<file path="src/rtl/arb_mux2to1_pkg.sv">
// Shared constants for the two-source arbitrated merge.
//   SRC0 / SRC1 : source identifiers carried alongside data (out_src encoding)
//   FifoDepth   : number of entries in the output FIFO
//   CntW        : width of the FIFO occupancy counter (holds 0..FifoDepth)
//   FifoFull    : occupancy value meaning "no free slot"
package arb_mux2to1_pkg;

  localparam logic SRC0 = 1'b0;
  localparam logic SRC1 = 1'b1;

  localparam int unsigned FifoDepth = 2;
  localparam int unsigned CntW      = $clog2(FifoDepth + 1);

  localparam logic [CntW-1:0] FifoFull = CntW'(FifoDepth);

endpackage

</file>
<file path="src/rtl/rr_arbiter2.sv">
// Two-requester round-robin arbiter, purely combinational.
//   req[1:0]   : request from source 1 (bit 1) and source 0 (bit 0)
//   last_grant : source granted by the most recent accepted transfer
//   grant[1:0] : one-hot grant, or zero when nothing is requested
// A lone requester always wins; on contention the source that did not win
// last time is granted.
module rr_arbiter2
  import arb_mux2to1_pkg::*;
(
  input  logic [1:0] req,
  input  logic       last_grant,
  output logic [1:0] grant
);

  always_comb begin
    grant = 2'b00;
    unique case (req)
      2'b01:   grant = 2'b01;
      2'b10:   grant = 2'b10;
      2'b11:   grant = (last_grant == SRC0) ? 2'b10 : 2'b01;
      default: grant = 2'b00;
    endcase
  end

endmodule

</file>
<file path="src/rtl/arb_mux2to1.sv">
// Round-robin merge of two valid/ready sources into one output stream
// through a 2-entry FIFO of {data, src}.
//   clk, rst_n                      : clock, asynchronous active-low reset
//   in0_valid/in0_data/in0_ready    : source-0 handshake
//   in1_valid/in1_data/in1_ready    : source-1 handshake
//   out_valid/out_data/out_src      : FIFO head (out_src: 0 = source 0, 1 = source 1)
//   out_ready                       : output consumer ready
// out_data/out_src come from dedicated registers so they hold their last
// value while the FIFO is empty and have no combinational path from inputs.
module arb_mux2to1
  import arb_mux2to1_pkg::*;
#(
  parameter int unsigned N = 32
) (
  input  logic         clk,
  input  logic         rst_n,
  input  logic         in0_valid,
  input  logic [N-1:0] in0_data,
  output logic         in0_ready,
  input  logic         in1_valid,
  input  logic [N-1:0] in1_data,
  output logic         in1_ready,
  output logic         out_valid,
  output logic [N-1:0] out_data,
  output logic         out_src,
  input  logic         out_ready
);

  logic [CntW-1:0] count_q, count_d;
  logic            rd_ptr_q, rd_ptr_d;
  logic            wr_ptr_q, wr_ptr_d;
  logic [N-1:0]    mem_data_q [FifoDepth];
  logic [N-1:0]    mem_data_d [FifoDepth];
  logic            mem_src_q  [FifoDepth];
  logic            mem_src_d  [FifoDepth];
  logic [N-1:0]    out_data_q, out_data_d;
  logic            out_src_q, out_src_d;
  logic            last_grant_q, last_grant_d;

  logic [1:0]   grant;
  logic         can_push;
  logic         push;
  logic         pop;
  logic         push_src;
  logic [N-1:0] push_data;

  rr_arbiter2 u_arb (
    .req        ({in1_valid, in0_valid}),
    .last_grant (last_grant_q),
    .grant      (grant)
  );

  // A full FIFO can still take a push when the head leaves in the same cycle.
  // rst_n gates readiness so nothing is offered while reset is held.
  assign can_push  = rst_n & ((count_q != FifoFull) | out_ready);
  assign in0_ready = grant[0] & can_push;
  assign in1_ready = grant[1] & can_push;

  assign push      = (in0_valid & in0_ready) | (in1_valid & in1_ready);
  assign out_valid = (count_q != '0);
  assign pop       = out_valid & out_ready;

  assign push_src  = grant[1] ? SRC1 : SRC0;
  assign push_data = grant[1] ? in1_data : in0_data;

  assign out_data  = out_data_q;
  assign out_src   = out_src_q;

  always_comb begin
    mem_data_d   = mem_data_q;
    mem_src_d    = mem_src_q;
    wr_ptr_d     = wr_ptr_q;
    rd_ptr_d     = rd_ptr_q;
    count_d      = count_q;
    last_grant_d = last_grant_q;
    out_data_d   = out_data_q;
    out_src_d    = out_src_q;

    if (push) begin
      // When full with a pop, wr_ptr == rd_ptr: the slot being vacated is reused.
      mem_data_d[wr_ptr_q] = push_data;
      mem_src_d[wr_ptr_q]  = push_src;
      wr_ptr_d             = ~wr_ptr_q;
      last_grant_d         = push_src;
    end
    if (pop) begin
      rd_ptr_d = ~rd_ptr_q;
    end

    unique case ({push, pop})
      2'b10:   count_d = count_q + 1'b1;
      2'b01:   count_d = count_q - 1'b1;
      default: count_d = count_q;
    endcase

    // Preload the next head so it is visible in the cycle after acceptance.
    if (count_d != '0) begin
      out_data_d = mem_data_d[rd_ptr_d];
      out_src_d  = mem_src_d[rd_ptr_d];
    end
  end

  always_ff @(posedge clk or negedge rst_n) begin
    if (!rst_n) begin
      count_q      <= '0;
      rd_ptr_q     <= 1'b0;
      wr_ptr_q     <= 1'b0;
      out_data_q   <= '0;
      out_src_q    <= SRC0;
      last_grant_q <= SRC1;
      for (int i = 0; i < FifoDepth; i++) begin
        mem_data_q[i] <= '0;
        mem_src_q[i]  <= SRC0;
      end
    end else begin
      count_q      <= count_d;
      rd_ptr_q     <= rd_ptr_d;
      wr_ptr_q     <= wr_ptr_d;
      out_data_q   <= out_data_d;
      out_src_q    <= out_src_d;
      last_grant_q <= last_grant_d;
      mem_data_q   <= mem_data_d;
      mem_src_q    <= mem_src_d;
    end
  end

endmodule

</file>
<file path="config.mk">
export PLATFORM = ihp-sg13g2
export DESIGN_NAME = arb_mux2to1
export DESIGN_NICKNAME = d
export VERILOG_FILES = /design/src/rtl/arb_mux2to1_pkg.sv /design/src/rtl/rr_arbiter2.sv /design/src/rtl/arb_mux2to1.sv
export SDC_FILE = /design/constraint.sdc
export NUM_CORES = 1
export LEC_CHECK = 0
export BUFFER_PORTS_ARGS = -buffer_cell sg13g2_buf_2
export CORE_UTILIZATION = 60
export DETAILED_ROUTE_END_ITERATION = 10
export PLACE_DENSITY = 0.95
export SYNTH_ARGS = -nofsm -noshare
export SYNTH_HDL_FRONTEND = slang
export SYNTH_SLANG_ARGS = --single-unit
</file>
<file path="constraint.sdc">
create_clock -name clk -period 3.5 [get_ports clk]
set_input_delay 0.875 -clock clk [delete_from_list [all_inputs] [get_ports clk]]
set_output_delay 0.875 -clock clk [all_outputs]
set_load 0.01 [all_outputs]
</file>
# [Yosys cells after proc, flatten, opt, wreduce, memory -nomap -nowiden]
# Cells that the tools add are included.
[op_classes] muxes=20 eq_ne=6 bitwise=12 order_cmp=3 n_reduce_logical=3 add_sub_neg=2
[op_table] cell="2-to-1 mux 32 bit" count=5
[op_table] cell="bitwise mux 64 bit" count=1
[op_table] cell="2-to-1 mux 64 bit" count=1
[op_table] cell="demux 32 bit (select 1 bit)" count=1
[op_table] cell="AND 1 bit" count=6
[op_table] cell="== test 2 bit, second input constant" count=3
[op_table] cell="2-to-1 mux 1 bit" count=6
[op_table] cell="case mux 2 bit (3 select lines)" count=1
[op_table] cell="== test 2 x 1 -> 1 bit, second input constant" count=2
[op_table] cell="greater-or-equal comparator 2 bit, second input constant" count=2
[op_table] cell="2-to-1 mux 2 bit" count=2
[op_table] cell="inverter 1 -> 2 bit" count=2
[op_table] cell="case mux 2 bit (2 select lines)" count=1
[op_table] cell="nonzero test 2 bit" count=2
[op_table] cell="adder 2 x 1 -> 2 bit, second input constant" count=1
[op_table] cell="bitwise mux 2 bit" count=1
[op_table] cell="less-than comparator 2 x 1 -> 1 bit, second input constant" count=1
[op_table] cell="inequality test 2 bit, second input constant" count=1
[op_table] cell="inverter 1 bit" count=2
[op_table] cell="OR 1 bit" count=2
[op_table] cell="subtractor 2 x 1 -> 2 bit, second input constant" count=1
[op_table] cell="demux 1 bit (select 1 bit)" count=1
[op_table] cell="logical AND 1 bit" count=1
[totals] inputBits=69 register_bits=104 wordCells=56 out_inout_bits=36

# [Longest topological paths before layout]
# Gate-level depths: netlist of run 1.
[logic_depth] ltp_word=10 ltp_mapped=9 ltp_nobuf=7

# [Cells and area by module]
# From an unflattened synthesis of run 1, not the netlist that was laid out.
[unflattened] hier_cells=428 hier_area_um2=9600.4
[modules_own_cells] module="arb_mux2to1" seq_area_each_um2=5094.8 area_per_inst_um2=9567.8 cells_per_inst=424 instances=1
[modules_own_cells] module="rr_arbiter2" seq_area_each_um2=0.0 area_per_inst_um2=32.7 cells_per_inst=4 instances=1

# [Least setup slack after synthesis of run 1]
# No wires, ideal clock.
[synth_timing] kind="input port to output port" start="input port in0_valid" end="output port in0_ready" t_arrival_ps=1314 cell_stages=5 n_path_buf=2 slack_ps=1311 required_time_ps=2625 path_cell_list="nand2b_1 -> and2_1 -> buf_4 -> buf_4 -> nor2_1"
[synth_via] elab_chain_len=3 word_cells_on_any_way=5 classes_between="eq/ne: 3; mux: 1; bitwise: 1"
[synth_rtl] element="start, declared" line_no="arb_mux2to1.sv:17" text="input logic in0_valid,"
[synth_rtl] element="== test 2 bit or == test 2 x 1 -> 1 bit (tied branches)" line_no="rr_arbiter2.sv:17" text="unique case (req)"
[synth_rtl] element="case mux 2 bit (3 select lines) *" line_no="rr_arbiter2.sv:17"
[synth_rtl] element="AND 1 bit *" line_no="arb_mux2to1.sv:56" text="assign in0_ready = grant[0] & can_push;"
[synth_rtl] element="end, declared" line_no="arb_mux2to1.sv:19" text="output logic in0_ready,"
# Mark *: on every way between the ends. The rest lies on a longest branch, timed or not.

# [Final worst setup path of run 1]
[layout_timing] start="input port in0_valid" end="output port in1_ready"
[layout_via] elab_chain_len=3 word_cells_on_any_way=5 classes_between="eq/ne: 3; mux: 1; bitwise: 1"
[layout_rtl] element="== test 2 bit or == test 2 x 1 -> 1 bit (tied branches)" line_no="rr_arbiter2.sv:17"
[layout_rtl] element="case mux 2 bit (3 select lines) *" line_no="rr_arbiter2.sv:17"
[layout_rtl] element="AND 1 bit *" line_no="arb_mux2to1.sv:57" text="assign in1_ready = grant[1] & can_push;"
[layout_rtl] element="end, declared" line_no="arb_mux2to1.sv:22" text="output logic in1_ready,"
# Marked as above.

==> key figures, run 1 <==
Clock network
  – PostCTS Resize Cnt: 0
  – Clock-pin slew on the worst setup and hold paths: 0.04 ns
  – CTS tree: built
  – Root Buffer: buf_4
  – Num CTS Buffers: 17
  – H-Tree Depth: 4
  – Worst-Skew Late Latency: 0.34 ns
  – Setup bufs post-CTS: 0
  – Hold Buf Count CTS: 0
  – Clk buf depth: 2
  – Clk sinks: 104

Route
  – DR top layer: Metal4
  – Post-detailed-route count of antenna-violating nets: 0
  – WL/cell: 32.7 µm
  – Via Count: 3138
  – DR WL Metal4: 344 µm
  – DRC: 0
  – DRT Pass-1 Iters: 4
  – Metal3 wire length: 6.48 mm
  – Initial DRC count: 130
  – Total Wirelength: 15.8 mm
  – Metal2 wire length: 9.01 mm
  – Vias per cell: 6.48

Cells and area
  – Core Util, Final: 0.689
  – Layout cell share with drive strength beyond 1: 0.401
  – Nets: 547
  – Area grow syn2layout: 12.5%
  – Antenna Cells: 0

Global route
  – Initial antenna violation count: 0
  – Vias in the first global route: 3384
  – Remaining Overflow, GRT: 0
  – Pin count of the biggest net entering global routing: 17
  – First-pass GRT wire length: 23.9 mm
  – Gr usage total: 0.0862

Timing
  – Measured slew at the worst slew-check pin: 0.382 ns
  – RSZ-0062 raised after global routing: false
  – Slew Viols, Final: 0
  – Max-fanout violation count: 1
  – Setup ws final: 1.14 ns
  – Skew final: 0.00464 ns
  – Rel. slew slack: 0.848
  – Fmax: 425 MHz
  – Tmin final: 2.36 ns
  – Final Hold Viols: 0
  – Setup TNS: 0 ns
  – Final setup vio count: 0
  – Fin crit share: 0.673

Floorplanning
  – Die footprint: 25000 µm²
  – Core box area: 14900 µm²
  – Num ports: 105
  – Die height: 158 µm
  – N_taps: 0
  – # rows: 32
  – DIE WIDTH: 158 µm
  – Initial Utilization: 0.613

Logic synthesis
  – Top-area cell type share of the netlist area: 0.560
  – Commonest cells post-synth: 104 x dfrbpq_1, 93 x mux2_1, 64 x mux2_2
  – Ys flop type: dfrbpq_1
  – YS warnings: 1
  – FF+latch count, synth: 104
  – Mapped cell area: 9100 µm²
  – Synthesized area per cell: 27.0 µm²
  – Yosys top cell by area: dfrbpq_1
  – Syn nets: 406
  – Synth Instances: 337
  – Sequential area share after synthesis: 0.560
  – Unique masters post-synth: 27
  – Main area contributors after synthesis: dfrbpq_1 56%, mux2_1 19%, mux2_2 14%
  – Cell with the most instances after synthesis: dfrbpq_1

Power
  – Maximum vdd drop: 6.59 mV
  – Lkg Pwr: 377 nW
  – Final Power: 4.60 mW
  – Pwr dens: 449 nW/µm²

Place
  – GPL Wtd Cong: 0.541
  – Port Buf Inserts: 104
  – Pre-CTS setup slack: 0.844 ns
  – DP HPWL: 12.2 mm

Status
  – Failing checks: max-fanout violations
  – Status: finished with violations

Critical path
  – Required @ worst endpoint: 2.62 ns
  – Worst setup SP type: input pin
  – Worst Setup End Kind: primary output
  – Critical path arrival: 1.48 ns
  – Max Fanout on Critical Path: 5
  – Critical path class: input pin to primary output
  – Top cell by count, worst path: buf_2
  – Worst path slowest cell: nand3_1
  – Critical path's largest stage delay: 0.14 ns
  – Cell breakdown of the critical path: buf_2 > nand2b_1 > and2_1 > nand3_1 > inv_1 > buf_2

Run
  – Max Cap Viol: 0

Hold path
  – Class of the worst hold path: flop to flop
-- where the power goes --
group	total (mW)	switching, mW	internal, mW
sequential	2.59	0.160	2.43
combinational	1.38	0.537	0.840
clock	0.634	0.282	0.352
total	4.60	0.978	3.62
-- layout make-up --
type	count	area [µm²]
flip-flops and latches	104	5090
fillers	603	4620
multi-input cells	204	3430
repair buffers	145	1250
clock buffers	17	392
clock inverters	8	43.5
inverters	6	36.3
-- registers in the layout, summed over array words and instances, names as in the netlist --
name	cells
mem_data_q	64
out_data	32
count_q	2
mem_src_q	2
last_grant_q	1
out_src	1
rd_ptr_q	1
wr_ptr_q	1
-- through the flow --
step,instances,hold slack (ns),area (µm²)
2_1_floorplan,337,0.263,9100
3_3_place_gp,459,0.272,9810
3_5_place_dp,459,0.285,9810
4_1_cts,484,0.295,10200
5_1_grt,484,0.317,10200
6_report,484,0.292,10200
-- worst max-delay path, delay by kind of cell --
family	cells	cell delay [ns]
AND/OR/NAND/NOR	3	0.33
buffers and inverters	3	0.27
-- cell usage in the layout (no fill, tap or decap), drive strengths merged --
master / n
nand4: 2
a221oi: 2
dfrbpq: 104
inv: 14
a21oi: 8
buf: 162
nand3: 4
or2: 1
mux2: 157
nor2b: 2
a22oi: 1
nand2b: 2
o21ai: 6
nor2: 5
xnor2: 4
nor3: 1
nand2: 5
a21o: 1
and2: 3
-- final timing paths --
path | from | endpoint | slack (ns) | cells after the start
max reg2reg | last_grant_q$_DFFE_PN1P_ | out_data[22]$_DFFE_PN0P_ | 1.58 | 9
min | out_data[31]$_DFFE_PN0P_ | out_data[31]$_DFFE_PN0P_ | 0.29 | 2
max in group asynchronous | rst_n | mem_data_q[11]$_DFF_PN0_ | 1.67 | 6
min in group asynchronous | rst_n | mem_data_q[24]$_DFF_PN0_ | 0.95 | 2
min reg2reg | out_data[31]$_DFFE_PN0P_ | out_data[31]$_DFFE_PN0P_ | 0.29 | 2
max | in0_valid | in1_ready | 1.14 | 6
-- metal layers --
layer	track usage	vias up
Metal1	-	1575
Metal2	0.228	1507
Metal5	0	-
Metal3	0.125	56
Metal4	0.00440	0
-- cells by family after synthesis --
logic type | Yosys count | share of synthesized area
AOI/OAI and AO/OA | 18 | 0.0203
buffers and inverters | 29 | 0.0640
DFF | 104 | 0.560
and+or+nand+nor | 25 | 0.0241
muxes | 157 | 0.326
xor gates and xnor gates | 4 | 0.00638
Power figures use the tool's default switching activity.
==> run 2: changes to the inputs <==
--- a/config.mk
+++ b/config.mk
@@ -5,10 +5,11 @@
 export SDC_FILE = /design/constraint.sdc
 export NUM_CORES = 1
 export LEC_CHECK = 0
+export ABC_AREA = 1
 export BUFFER_PORTS_ARGS = -buffer_cell sg13g2_buf_2
-export CORE_UTILIZATION = 60
+export CORE_UTILIZATION = 56
 export DETAILED_ROUTE_END_ITERATION = 10
-export PLACE_DENSITY = 0.95
+export PLACE_DENSITY = 0.9
 export SYNTH_ARGS = -nofsm -noshare
 export SYNTH_HDL_FRONTEND = slang
 export SYNTH_SLANG_ARGS = --single-unit
==> constraint.sdc (replaced) <==
create_clock -name clk -period 2.43 [get_ports clk]
set_input_delay 0.6075 -clock clk [delete_from_list [all_inputs] [get_ports clk]]
set_output_delay 0.6075 -clock clk [all_outputs]
set_load 0.01 [all_outputs]
==> run 2 against run 1 <==
The flow still finishes with violations (max-fanout violations). Clock skew increased by 0.0020 ns. Clock power increased by 44%. Sequential share of layout area down 1.8 points. Setup slack worse by 0.61 ns. First-iteration DRC count rose by 76%. Critical endpoint is now in0_ready.
==> key figures, run 2 <==
Status
  – Status: finished with violations
  – Failing checks: max-fanout violations

Floorplanning
  – Num ports: 105
  – DIE WIDTH: 163 µm
  – N_taps: 0
  – Die footprint: 26600 µm²
  – Initial Utilization: 0.576
  – Die height: 163 µm
  – Core box area: 15900 µm²
  – # rows: 33

Cells and area
  – Most frequent cells in the layout: 211 x nand2_1, 106 x buf_2, 104 x dfrbpq_1
  – Largest reg by FF count: mem_data_q
  – Layout cell share with drive strength beyond 1: 0.224
  – Nets: 803
  – Final cell count without fillers: 740
  – Area grow syn2layout: 15.9%
  – Antenna Cells: 0
  – Largest register FFs: 64
  – Post-route cell area: 10600 µm²
  – Commonest non-fill, non-tap cell in the layout: nand2_1

Global route
  – Remaining Overflow, GRT: 0
  – Gr usage total: 0.0973
  – Grt Metal3 use: 0.153
  – GR Util Metal4: 0.000689
  – GR Util Metal2: 0.245
  – First-pass GRT wire length: 29.6 mm
  – Vias in the first global route: 4530
  – Initial antenna violation count: 0
  – Pin count of the biggest net entering global routing: 17
  – Top Usage Layer GRT: Metal2

Clock network
  – Num CTS Buffers: 17
  – Clock-pin slew on the worst setup and hold paths: 0.04 ns
  – Hold Buf Count CTS: 0
  – CTS tree: built
  – Setup bufs post-CTS: 0
  – H-Tree Depth: 4
  – Worst-Skew Late Latency: 0.34 ns
  – Clk sinks: 104
  – Root Buffer: buf_4
  – PostCTS Resize Cnt: 0
  – Clk buf depth: 2

Logic synthesis
  – FF+latch count, synth: 104
  – Top-area cell type share of the netlist area: 0.555
  – Unique masters post-synth: 22
  – Mapped cell area: 9170 µm²
  – Commonest cells post-synth: 211 x nand2_1, 104 x dfrbpq_1, 100 x o21ai_1
  – Main area contributors after synthesis: dfrbpq_1 56%, nand2_1 17%, o21ai_1 9.9%
  – Cell with the most instances after synthesis: nand2_1
  – YS warnings: 1
  – Sequential area share after synthesis: 0.555
  – Syn nets: 645
  – Synth Instances: 576
  – Synthesized area per cell: 15.9 µm²
  – Ys flop type: dfrbpq_1
  – Yosys top cell by area: dfrbpq_1

Power
  – Lkg Pwr: 405 nW
  – Pwr dens: 656 nW/µm²
  – Maximum vdd drop: 9.27 mV

Timing
  – Final setup vio count: 0
  – Slew Viols, Final: 0
  – Tmin final: 1.90 ns
  – Max-fanout violation count: 1
  – Fin crit share: 0.782
  – Rel. slew slack: 0.844
  – Skew final: 0.00664 ns
  – Measured slew at the worst slew-check pin: 0.391 ns
  – Final Hold Viols: 0
  – Setup TNS: 0 ns
  – Fmax: 527 MHz
  – RSZ-0062 raised after global routing: false

Route
  – Total Wirelength: 18.6 mm
  – Via Count: 4388
  – Initial DRC count: 229
  – DRT Pass-1 Iters: 4
  – Post-detailed-route count of antenna-violating nets: 0
  – Vias per cell: 5.93
  – DRC: 0
  – WL/cell: 25.1 µm

Place
  – DP HPWL: 14.8 mm
  – Dpl cells: 715
  – GPL Wtd Cong: 0.548
  – Port Buf Inserts: 104
  – Placed Area: 10200 µm²

Run
  – Max Cap Viol: 0

Critical path
  – Max Fanout on Critical Path: 7
  – Critical path class: input pin to primary output
  – Worst Setup End Kind: primary output
  – Worst setup SP type: input pin
  – Required @ worst endpoint: 1.82 ns
  – Critical path arrival: 1.29 ns

Hold path
  – Class of the worst hold path: flop to flop
==> run 2: cell count changes after synthesis, sizes merged, moves of 7 or more <==
| cell | previous run | this run |
|---|---|---|
| mux2 | 157 | 0 |
| a21oi | 8 | 1 |
| nand2b | 2 | 32 |
| buf | 23 | 39 |
| o21ai | 6 | 100 |
| nand2 | 5 | 247 |
| nand3 | 4 | 34 |
==> run 2: kinds of logic after synthesis <==
logic type / count (synthesis) / share of synthesized area
AND/OR/NAND/NOR: 320 / 0.283
flip-flops: 104 / 0.555
AO/OA/AOI/OAI: 102 / 0.102
buffers and inverters: 48 / 0.0570
XOR/XNOR: 2 / 0.00316
==> run 2: routing by layer <==
| metal | up-vias | routed length, µm |
|---|---|---|
| Metal5 | - | 16 |
| Metal4 | 4 | 485 |
| Metal3 | 104 | 8310 |
| Metal2 | 2018 | 9780 |
| Metal1 | 2262 | - |
==> run 2: metrics by stage <==
stage          total power, mW  setup WS (ns)  hold slack [ns]  utilization
2_1_floorplan             5.35          0.702            0.275            -
3_3_place_gp              5.91          0.438            0.286        0.640
3_5_place_dp              6.06          0.374            0.290        0.640
4_1_cts                   6.97          0.541            0.302        0.667
5_1_grt                   7.39          0.457            0.315        0.667
6_report                  6.97          0.531            0.299        0.667
==> run 2: path summary, 6_finish.rpt <==
path | start | endpoint | slack, ns | depth (start not counted)
worst min-delay path | out_data[20]$_DFFE_PN0P_ | out_data[20]$_DFFE_PN0P_ | 0.30 | 2
max in group asynchronous | rst_n | mem_data_q[7]$_DFF_PN0_ | 0.94 | 5
worst max register to register | count_q[0]$_DFF_PN0_ | out_data[23]$_DFFE_PN0P_ | 0.68 | 11
worst min register to register | out_data[20]$_DFFE_PN0P_ | out_data[20]$_DFFE_PN0P_ | 0.30 | 2
min in group asynchronous | rst_n | mem_data_q[11]$_DFF_PN0_ | 0.70 | 2
worst max-delay path | in0_valid | in0_ready | 0.53 | 7
==> run 2: final cells by class <==
class	count	area, µm²
Clock buffer	17	392
Sequential cell	104	5090
Multi-Input combinational cell	424	3560
Fill cell	746	5300
Inverter	9	59.9
Timing Repair Buffer	178	1480
Clock inverter	8	43.5
==> run 2: worst max-delay path: stages <==
cell and delay [ns]:
buf_2 0.07, inv_4 0.04, nor2_2 0.05, nor2b_2 0.06
buf_1 0.15, nor3_1 0.18, buf_2 0.13
==> run 2: where the power goes <==
group	switching (mW)	internal, mW	total, mW
sequential	0.210	3.47	3.68
clock	0.403	0.507	0.910
combinational	1.54	0.845	2.38
total	2.15	4.82	6.97
